==> src/rtl/cas_key_loader.sv <==
// rtl/cas_key_loader.sv - fetches, checksums and presents the CAS-Lock activation key
module cas_key_loader #(
    parameter int                KEY_W    = 64,
    parameter int                WORD_W   = 8,
    parameter int                ADDR_W   = 4,
    parameter int                TIMEOUT  = 255,
    parameter logic [WORD_W-1:0] CHK_SEED = 8'hA5
) (
    input  logic              clk,
    input  logic              rst_n,
    input  logic              load_start,
    input  logic              zeroize,
    output logic              nvm_req,
    output logic [ADDR_W-1:0] nvm_addr,
    input  logic [WORD_W-1:0] nvm_rdata,
    input  logic              nvm_ack,
    output logic [KEY_W-1:0]  key_out,
    output logic              key_valid,
    output logic              key_err,
    output logic              err_timeout,
    output logic              busy
);

    localparam int NWORDS = KEY_W / WORD_W;
    localparam int CNT_W  = 16;

    typedef enum logic [2:0] {
        S_IDLE,
        S_FETCH,
        S_GAP,
        S_CHECK,
        S_DONE,
        S_ERR
    } state_t;

    state_t             state;
    logic [ADDR_W-1:0]  idx;
    logic [WORD_W-1:0]  chk;
    logic [WORD_W-1:0]  chk_word;
    logic [KEY_W-1:0]   shadow;
    logic [CNT_W-1:0]   cnt;

    // Load sequencer: key words accumulate in shadow and reach key_out only after the checksum matches.
    always_ff @(posedge clk or negedge rst_n) begin
        if (!rst_n) begin
            state       <= S_IDLE;
            idx         <= '0;
            chk         <= '0;
            chk_word    <= '0;
            shadow      <= '0;
            cnt         <= '0;
            nvm_req     <= 1'b0;
            nvm_addr    <= '0;
            key_out     <= '0;
            key_valid   <= 1'b0;
            key_err     <= 1'b0;
            err_timeout <= 1'b0;
            busy        <= 1'b0;
        end else if (zeroize) begin
            state       <= S_IDLE;
            idx         <= '0;
            shadow      <= '0;
            nvm_req     <= 1'b0;
            key_out     <= '0;
            key_valid   <= 1'b0;
            key_err     <= 1'b0;
            err_timeout <= 1'b0;
            busy        <= 1'b0;
        end else begin
            case (state)
                S_IDLE, S_DONE, S_ERR: begin
                    if (load_start) begin
                        state       <= S_FETCH;
                        idx         <= '0;
                        chk         <= CHK_SEED;
                        shadow      <= '0;
                        cnt         <= '0;
                        nvm_req     <= 1'b1;
                        nvm_addr    <= '0;
                        key_out     <= '0;
                        key_valid   <= 1'b0;
                        key_err     <= 1'b0;
                        err_timeout <= 1'b0;
                        busy        <= 1'b1;
                    end
                end
                S_FETCH: begin
                    if (nvm_ack) begin
                        nvm_req <= 1'b0;
                        if (idx < ADDR_W'(NWORDS)) begin
                            for (int i = 0; i < NWORDS; i++) begin
                                if (idx == ADDR_W'(i)) begin
                                    shadow[i*WORD_W +: WORD_W] <= nvm_rdata;
                                end
                            end
                            chk   <= chk ^ nvm_rdata;
                            idx   <= idx + 1'b1;
                            state <= S_GAP;
                        end else begin
                            chk_word <= nvm_rdata;
                            state    <= S_CHECK;
                        end
                    end else if (cnt == CNT_W'(TIMEOUT - 1)) begin
                        nvm_req     <= 1'b0;
                        key_err     <= 1'b1;
                        err_timeout <= 1'b1;
                        busy        <= 1'b0;
                        state       <= S_ERR;
                    end else begin
                        cnt <= cnt + 1'b1;
                    end
                end
                S_GAP: begin
                    state    <= S_FETCH;
                    nvm_req  <= 1'b1;
                    nvm_addr <= idx;
                    cnt      <= '0;
                end
                S_CHECK: begin
                    busy <= 1'b0;
                    if (chk_word == chk) begin
                        key_out   <= shadow;
                        key_valid <= 1'b1;
                        state     <= S_DONE;
                    end else begin
                        key_err <= 1'b1;
                        state   <= S_ERR;
                    end
                end
                default: begin
                    state   <= S_IDLE;
                    nvm_req <= 1'b0;
                    busy    <= 1'b0;
                end
            endcase
        end
    end

endmodule

==> config.mk <==
export PLATFORM = ihp-sg13g2
export DESIGN_NAME = cas_key_loader
export DESIGN_NICKNAME = d
export VERILOG_FILES = /design/src/rtl/cas_key_loader.sv
export SDC_FILE = /design/constraint.sdc
export NUM_CORES = 1
export LEC_CHECK = 0
export ABC_AREA = 1
export BUFFER_PORTS_ARGS = -buffer_cell sg13g2_buf_2
export CAP_MARGIN = 0
export CORE_AREA = 20 20 247 182
export DETAILED_ROUTE_END_ITERATION = 8
export DIE_AREA = 0 0 267 202
export GPL_TIMING_DRIVEN = 0
export MAX_ROUTING_LAYER = Metal4
export RECOVER_POWER = 100
export SLEW_MARGIN = 20
export SYNTH_ARGS = -nofsm -noshare
export SYNTH_HDL_FRONTEND = slang
export SYNTH_SLANG_ARGS = --single-unit
==> constraint.sdc <==
create_clock -name clk -period 1.6 [get_ports clk]
set_clock_uncertainty 0.1 [all_clocks]
set_input_delay 0.08 -clock clk [delete_from_list [all_inputs] [get_ports clk]]
set_output_delay 0.08 -clock clk [all_outputs]
set_load 0.01 [all_outputs]
==> results.tsv, run 1 <==
metric	value	unit
share of cells above drive strength 1	16.7	%
Clock Latency Late Sink	380	ps
r2r worst-path depth	11	
CTS tree	done	
hold endpoint	idx[2]	
max-cap violation count	0	
Peak supply drop	19.6	mV
first-pass GRT wire length	44.6	mm
overall die area	0.0539	mm^2
syn avg cell area	17.5	um^2
IO Pins	86	
CP top delay family	buffers and inverters	
Fmax	650	MHz
Final Cycle Share	96.2	%
vias per std cell	5.78	
Worst EP arrival	1680	ps
CTS root buf	buf_8	
most frequent cells in the layout	nand2_1 (251), dfrbpq_1 (172), o21ai_1 (159)	
r2r startpoint	state[1]	
# fillers	2093	
num rows	42	
Initial Utilization	39.5	%
Total Power	14.3	mW
fin cells	1071	
critical path buffer and inverter count	7	
Hold Startpoint	load_start	
Hold WC Path Type	in -> reg	
Worst Hold Path Cells	7	
CP max stage delay	230	ps
tap cells	0	
CTS Buf Count	49	
Post-DP Area	0.0155	mm^2
syn_nets	826	
crit start category	flip-flop	
post-DR wirelength/cell	27.2	um
pins over their fanout limit	1	
register area share after synthesis	60.6	%
post-synthesis cell count	813	
multi-input logic area	0.00476	mm^2
yosys warns	1	
Finish-stage setup viols	0	
WL final	29.1	mm
Final ANT Viol Nets	0	
Clock transition at path regs	30	ps
Final Cell Area	0.0176	mm^2
dominant synthesized flop cell	dfrbpq_1	
ANT cells	0	
leading area contributor after synthesis	dfrbpq_1	
largest net degree at the start of global routing	17	
DRC	0	
die width	267	um
Final Hold Fails	0	
Worst path most repeated cell	buf_2	
Critical Path Slowest Stage Cell	dfrbpq_1	
dpl hpwl	21.4	mm
Worst setup EP type	flip-flop	
1st-iter DRT viols	230	
initial antenna violation count	0	
Die H	202	um
pin slew with the least headroom to its limit	247	ps
H-tree Lvls	5	
r2r setup slk	60	ps
PnR worst setup slack	60.4	ps
fin nets	1070	
CP Cell Sequence	inv_2 > nor2_2 > inv_1 > nor2_2 > buf_2 > buf_2 > buf_4 > buf_1 > buf_2 > nand2_1 > o21ai_1	
number of global-route vias before repair	6619	
failing checks	max-fanout violations	
DRT Pass-1 Iters	4	
WL Metal3	14.7	mm
post-synthesis cell type count	29	
Critical Path Stages	11	
worst slack, placed	-425	ps
Crit Path Class	reg -> reg	
Synth area leaders	dfrbpq_1 (61%), nand2_1 (13%), o21ai_1 (10%), buf_8 (2.0%), nand2_2 (1.8%)	
GPL Wtd Cong	0.653	
setup TNS	0	ps
register area	0.00863	mm^2
run status	finished, violations left	
post-layout min period	1540	ps
Syn-to-layout area delta	23.5	%
leakage	1260	nW
all-layer global routing usage	9.81	%
Port Buf Inserts	84	
final count of pins violating max slew	0	
pwr dens	815	mW/mm^2
grt total ovfl	0	
synthesized area	0.0142	mm^2
RSZ-0062 raised after global routing	true	
Slew HR	90.2	%
crit-path max FO	8	
Yosys reg bits	176	
Bufs on Longest Clock Path	3	
Clock Sinks	176	
worst r2r dst	key_out[33]	
DR WL Metal4	294	um
commonest non-fill, non-tap cell in the layout	nand2_1	
Worst Path Required	1740	ps
DRT Metal2 WL	14.1	mm
DR vias	6187	
placed insts	964	
core box area	0.0360	mm^2
post-synth top area share	60.6	%
## layer usage
| metal | up-vias | global-route usage [%] | part of all wire, % |
|---|---|---|---|
| Metal5 | - | - | 0 |
| Metal4 | 0 | 0 | 1.0 |
| Metal3 | 62 | 13.1 | 51 |
| Metal2 | 2820 | 15.4 | 48 |
| Metal1 | 3305 | - | - |
## through the flow
stage | hold slack [ps] | util, %
after floorplan | 77.0 | -
after global placement | 176 | 41.7
after detailed placement | 181 | 43.0
after CTS | 84.6 | 48.8
after global routing | 134 | 48.8
final | 119 | 48.8
## sequential cells by signal, summed over array words and instances, names as in the netlist, 3 cells and up
name,cells
state,3
key_out,64
shadow,64
cnt,16
idx,4
chk_word,8
nvm_addr,4
chk,8
## worst register-to-register path, delay by kind of cell (launching register included)
family / cells / stage delay, ps
buffers and inverters: 7 / 740
DFF: 1 / 230
and+or+nand+nor: 3 / 250
AOI/OAI and AO/OA: 1 / 100
## layout make-up
cell class | instances | area share (%)
Clock inverter | 16 | 0.496
Buffer | 39 | 3.26
Sequential cell | 176 | 49.1
Clock buffer | 49 | 8.56
Multi-Input combinational cell | 554 | 27.1
Inverter | 44 | 1.46
Timing Repair Buffer | 193 | 9.99
## cell usage after synthesis, types with 5 or more instances
library cell    n
nand3_1         9
inv_2           5
o21ai_1       159
buf_8          12
inv_1          38
nand3b_1        5
buf_1           7
nand2_2        23
xnor2_1         6
and2_1          5
nor2_1         26
buf_2           7
dfrbpq_1      176
nor3_1         13
a21oi_1        17
nand2_1       251
buf_4          13
nor2_2         14
## logic make-up (layout without fill, tap and decap cells)
family	after synthesis	count (layout)	synth area share (%)
simple gates	359	359	20.3
flops	176	176	60.6
xor+xnor	8	8	0.817
compound gates	183	183	11.9
mux	4	4	0.510
buf+inv	83	341	5.91
## how the worst max path moves through the flow
stage / start / end
5_1_grt: state[2] / busy
2_1_floorplan: state[2] / key_out[0]
4_1_cts: state[1] / shadow[13]
3_5_place_dp: state[1] / key_out[62]
3_3_place_gp: rst_n / key_out[57]
6_report: state[1] / key_out[33]
## where the power goes
group / switching [mW] / internal, mW
combinational: 1.59 / 1.15
sequential: 0.260 / 6.87
clock: 1.44 / 3.00
total: 3.29 / 11.0
## what timing repair did
item,CTS,global route
hold buffers,10,0
pin swaps,15,12
hold endpoints to repair,92,0
setup buffers,17,15
resized for setup,26,20
setup endpoints to repair,121,125
No activity file was read; power rests on OpenSTA's default activity.
==> inputs of run 2 (changes only) <==
--- a/config.mk
+++ b/config.mk
@@ -9,9 +9,11 @@
 export BUFFER_PORTS_ARGS = -buffer_cell sg13g2_buf_2
 export CAP_MARGIN = 0
 export CORE_AREA = 20 20 247 182
+export CTS_BUF_LIST = sg13g2_buf_4 sg13g2_buf_8
 export DETAILED_ROUTE_END_ITERATION = 8
 export DIE_AREA = 0 0 267 202
 export GPL_TIMING_DRIVEN = 0
+export HOLD_SLACK_MARGIN = 0.08
 export MAX_ROUTING_LAYER = Metal4
 export RECOVER_POWER = 100
 export SLEW_MARGIN = 20
==> results.tsv, run 2 (synthesis results as in run 1) <==
metric	value	unit	change
PnR worst setup slack	48.9	ps	-11.4 ps
fin nets	1088		+1.7%
Peak supply drop	19.2	mV	-1.8%
commonest non-fill, non-tap cell in the layout	nand2_1		
1st-iter DRT viols	215		-6.5%
pins over their fanout limit	1		unchanged
Final ANT Viol Nets	0		unchanged
post-layout min period	1550	ps	+11.4 ps
DRC	0		unchanged
Crit Path Class	in -> reg		
Post-DP Area	0.0155	mm^2	unchanged
pin slew with the least headroom to its limit	245	ps	-1.38 ps
share of cells above drive strength 1	17.3	%	+0.55 points
CTS tree	done		
setup TNS	0	ps	unchanged
Worst Path Required	1680	ps	-60 ps
Clock Sinks	176		unchanged
dpl hpwl	21.4	mm	unchanged
vias per std cell	5.78		about the same
num rows	42		unchanged
Finish-stage setup viols	0		unchanged
Bufs on Longest Clock Path	3		unchanged
RSZ-0062 raised after global routing	true		
tap cells	0		unchanged
Slew HR	90.2	%	about the same
initial antenna violation count	0		unchanged
Syn-to-layout area delta	23.3	%	
failing checks	max-fanout violations		
number of global-route vias before repair	6678		+0.89%
Fmax	645	MHz	-0.74%
Worst EP arrival	1630	ps	-50 ps
Final Hold Fails	0		unchanged
crit-path max FO	8		unchanged
most frequent cells in the layout	nand2_1 (248), dfrbpq_1 (171), o21ai_1 (159)		
IO Pins	86		unchanged
r2r startpoint	state[2]		
worst slack, placed	-425	ps	unchanged
WL final	29.6	mm	+1.8%
die width	267	um	unchanged
Final Cycle Share	96.9	%	+0.72 points
run status	finished, violations left		
H-tree Lvls	5		unchanged
leakage	1250	nW	-0.50%
Hold WC Path Type	in -> reg		
overall die area	0.0539	mm^2	unchanged
DR vias	6291		+1.7%
CTS Buf Count	49		unchanged
pwr dens	779	mW/mm^2	-4.5%
first-pass GRT wire length	45.1	mm	+1.2%
core box area	0.0360	mm^2	unchanged
Final Cell Area	0.0175	mm^2	-0.17%
CTS root buf	buf_8		
r2r setup slk	60	ps	about the same
Port Buf Inserts	84		unchanged
Die H	202	um	unchanged
r2r worst-path depth	9		-2
Worst setup EP type	flip-flop		
max-cap violation count	0		unchanged
crit start category	input port		
post-DR wirelength/cell	27.2	um	+0.12%
Clock transition at path regs	30	ps	about the same
largest net degree at the start of global routing	17		unchanged
GPL Wtd Cong	0.653		unchanged
grt total ovfl	0		unchanged
Worst Setup SP	zeroize		
DRT Pass-1 Iters	4		unchanged
Clock Latency Late Sink	310	ps	-70 ps
end point of the critical path	shadow[30]		
all-layer global routing usage	9.90	%	+0.092 points
Initial Utilization	39.5	%	unchanged
ANT cells	0		unchanged
worst r2r dst	state[0]		
final count of pins violating max slew	0		unchanged
top flop regs	key_out x64, shadow x64, cnt x16		
## run 2: worst max-delay path: stages
cell and delay, ps:
buf_4 70, dlygate4sd3_1 390, nor2_2 100, inv_2 50
nor2_2 90, inv_2 50, nor2_1 120, nor2_2 80
buf_8 80, buf_4 100, nand2_2 80, buf_8 90
buf_2 120, nand2_1 70, o21ai_1 40
## run 2: per-layer routing
layer | routed length (um) | vias up | GRT usage (%)
Metal2 | 14500 | 2877 | 15.9
Metal5 | 0 | - | -
Metal4 | 381 | 0 | 0.0717
Metal1 | - | 3339 | -
Metal3 | 14700 | 75 | 12.9
## run 2: layout make-up
| type | count | area [um^2] |
|---|---|---|
| inverters | 44 | 256 |
| multi-input cells | 554 | 4780 |
| clock inverters | 16 | 87.1 |
| repair buffers | 211 | 2020 |
| clock buffers | 49 | 1160 |
| flip-flops and latches | 176 | 8630 |
| plain buffers | 39 | 599 |
| fillers | 2121 | 18400 |
## run 2: worst min-delay path by stage
stage,slack (ps),endpoint,start,cells past startpoint
5_1_grt,160,key_err,zeroize,6
2_1_floorplan,80,busy,rst_n,0
6_report,120,key_err,zeroize,6
3_5_place_dp,180,cnt[5],cnt[5],2
3_3_place_gp,180,cnt[7],cnt[7],2
4_1_cts,150,shadow[50],zeroize,7
## run 2: timing repair
item / 4_1_cts / 5_1_grt
gates resized for setup: 25 / 37
hold endpoints to repair: 93 / 2
hold buffers: 22 / 1
setup buffers: 16 / 23
setup endpoints to repair: 124 / 136
pin swaps: 15 / 15
## run 2: power by group
part / switching, mW / internal, mW
sequential: 0.264 / 6.87
combinational: 1.64 / 1.30
clock: 1.31 / 2.27
## run 2: per-stage QoR
step / hold WS, ps / cells / total power, mW / utilization (%)
after floorplan: 77.0 / 813 / 8.73 / -
after global placement: 176 / 897 / 9.43 / 41.7
after detailed placement: 181 / 964 / 9.60 / 43.0
after CTS: 146 / 1067 / 13.4 / 48.3
after global routing: 158 / 1089 / 14.2 / 48.8
final: 124 / 1089 / 13.7 / 48.8
==> inputs of run 3 (changes only) <==
--- a/config.mk
+++ b/config.mk
@@ -15,6 +15,7 @@
 export GPL_TIMING_DRIVEN = 0
 export HOLD_SLACK_MARGIN = 0.08
 export MAX_ROUTING_LAYER = Metal4
+export PLACE_DENSITY_LB_ADDON = 0.3
 export RECOVER_POWER = 100
 export SLEW_MARGIN = 20
 export SYNTH_ARGS = -nofsm -noshare
==> results.tsv, run 3 (synthesis results as in run 1) <==
metric	value	unit	change
run status	finished, violations left		
failing checks	max-fanout violations		
dpl hpwl	21.4	mm	about the same
core box area	0.0360	mm^2	unchanged
pwr dens	781	mW/mm^2	+0.27%
commonest non-fill, non-tap cell in the layout	nand2_1		
top flop regs	key_out x64, shadow x64, cnt x16		
num rows	42		unchanged
grt total ovfl	0		unchanged
register area	0.00863	mm^2	unchanged
post-DR wirelength/cell	27.3	um	+0.21%
pin slew with the least headroom to its limit	254	ps	+8.78 ps
die width	267	um	unchanged
Worst EP arrival	1610	ps	-20 ps
Slew HR	89.9	%	-0.35 points
post-layout min period	1520	ps	-33.1 ps
Clock transition at path regs	30	ps	about the same
CTS tree	done		
Fmax	659	MHz	+2.2%
Bufs on Longest Clock Path	3		unchanged
initial antenna violation count	0		unchanged
Port Buf Inserts	84		unchanged
r2r startpoint	state[2]		
worst r2r dst	idx[1]		
H-tree Lvls	5		unchanged
tap cells	0		unchanged
Clock Sinks	176		unchanged
r2r worst-path depth	10		+1
r2r setup slk	80	ps	+20 ps
Worst Path Required	1690	ps	about the same
# fillers	2114		-0.33%
share of cells above drive strength 1	16.6	%	-0.63 points
1st-iter DRT viols	279		+30%
Worst Setup SP	state[2]		
Util after Layout	48.2	%	-0.55 points
Final Hold Fails	0		unchanged
leakage	1260	nW	+0.74%
Initial Utilization	39.5	%	unchanged
Final Cell Area	0.0173	mm^2	-1.1%
DRT Pass-1 Iters	4		unchanged
pins over their fanout limit	1		unchanged
Clock Latency Late Sink	310	ps	about the same
Total Power	13.5	mW	-0.87%
vias per std cell	5.70		-1.4%
WL final	29.5	mm	-0.44%
number of global-route vias before repair	6602		-1.1%
most frequent cells in the layout	nand2_1 (256), dfrbpq_1 (171), o21ai_1 (159)		
DR vias	6166		-2.0%
crit start category	flip-flop		
Post-DP Area	0.0155	mm^2	about the same
Hold WC Path Type	in -> async		
largest net degree at the start of global routing	17		unchanged
all-layer global routing usage	10.0	%	+0.13 points
multi-input logic area	0.00477	mm^2	-0.34%
GPL Wtd Cong	0.666		+2.1%
fin cells	1082		-0.64%
DRC	0		unchanged
max-cap violation count	0		unchanged
IO Pins	86		unchanged
Crit Path Class	reg -> reg		
Worst setup EP type	flip-flop		
Syn-to-layout area delta	21.9	%	
Die H	202	um	unchanged
CTS root buf	buf_8		
Finish-stage setup viols	0		unchanged
Peak supply drop	9.66	mV	-50%
Final ANT Viol Nets	0		unchanged
Final Cycle Share	94.9	%	-2.1 points
final count of pins violating max slew	0		unchanged
fin nets	1081		-0.64%
placed insts	965		+0.10%
CTS Buf Count	49		unchanged
first-pass GRT wire length	45.5	mm	+0.82%
crit-path max FO	5		-3
ANT cells	0		unchanged
overall die area	0.0539	mm^2	unchanged
-- run 3: changes by cell type in the layout (fill, tap and decap cells not counted), sizes merged --
cell,change
buf,-10
dlygate4sd3,+3
-- run 3: worst max-delay path by stage --
stage / to / slack (ps)
5_1_grt: key_out[10] / -9
4_1_cts: shadow[32] / 0.5
3_5_place_dp: key_out[60] / -440
3_3_place_gp: key_out[42] / -1050
2_1_floorplan: key_out[0] / 420
6_report: idx[1] / 80
-- run 3: report_power, final --
| group | switching (mW) | internal (mW) |
|---|---|---|
| clock network | 1.35 | 2.27 |
| logic | 1.61 | 1.18 |
| registers | 0.252 | 6.87 |
-- run 3: worst max-delay path, stage by stage (launching register included) --
cell,delay [ps]
dfrbpq_2,200
inv_4,30
nand2_2,100
buf_1,100
buf_1,70
a21oi_1,110
and2_1,130
nor2_2,50
dlygate4sd3_1,400
nand2_1,60
o21ai_1,70
-- run 3: area by class of cell --
type                            instances  area share, %
Sequential cell                       176           49.8
Multi-Input combinational cell        554           27.5
Inverter                               44           1.48
Timing Repair Buffer                  204           10.9
Clock buffer                           49           6.67
Clock inverter                         16          0.502
Buffer                                 39           3.18
-- run 3: timing repair --
action	CTS	global route
cloned	0	0
setup endpoints to repair	124	126
gates resized for setup	24	33
endpoints found under the hold margin	94	0
hold buffers	25	0
setup buffers	22	6
pin swaps	18	9
-- run 3: through the flow --
step                      hold WS, ps  setup WS [ps]  setup TNS [ps]
final                             135           82.0               0
after floorplan                  77.0            417               0
after global placement            176          -1050         -171460
after CTS                         112          0.535               0
after detailed placement          175           -442          -29760
after global routing              134          -9.49           -25.3
-- run 3: per-layer routing --
metal	global-route usage, %	wire length [um]	part of all wire, %	vias to the layer above
Metal5	-	0	0	-
Metal4	0	202	0.68	0
Metal3	13.5	15100	51	40
Metal2	15.6	14200	48	2803
Metal1	-	-	-	3323
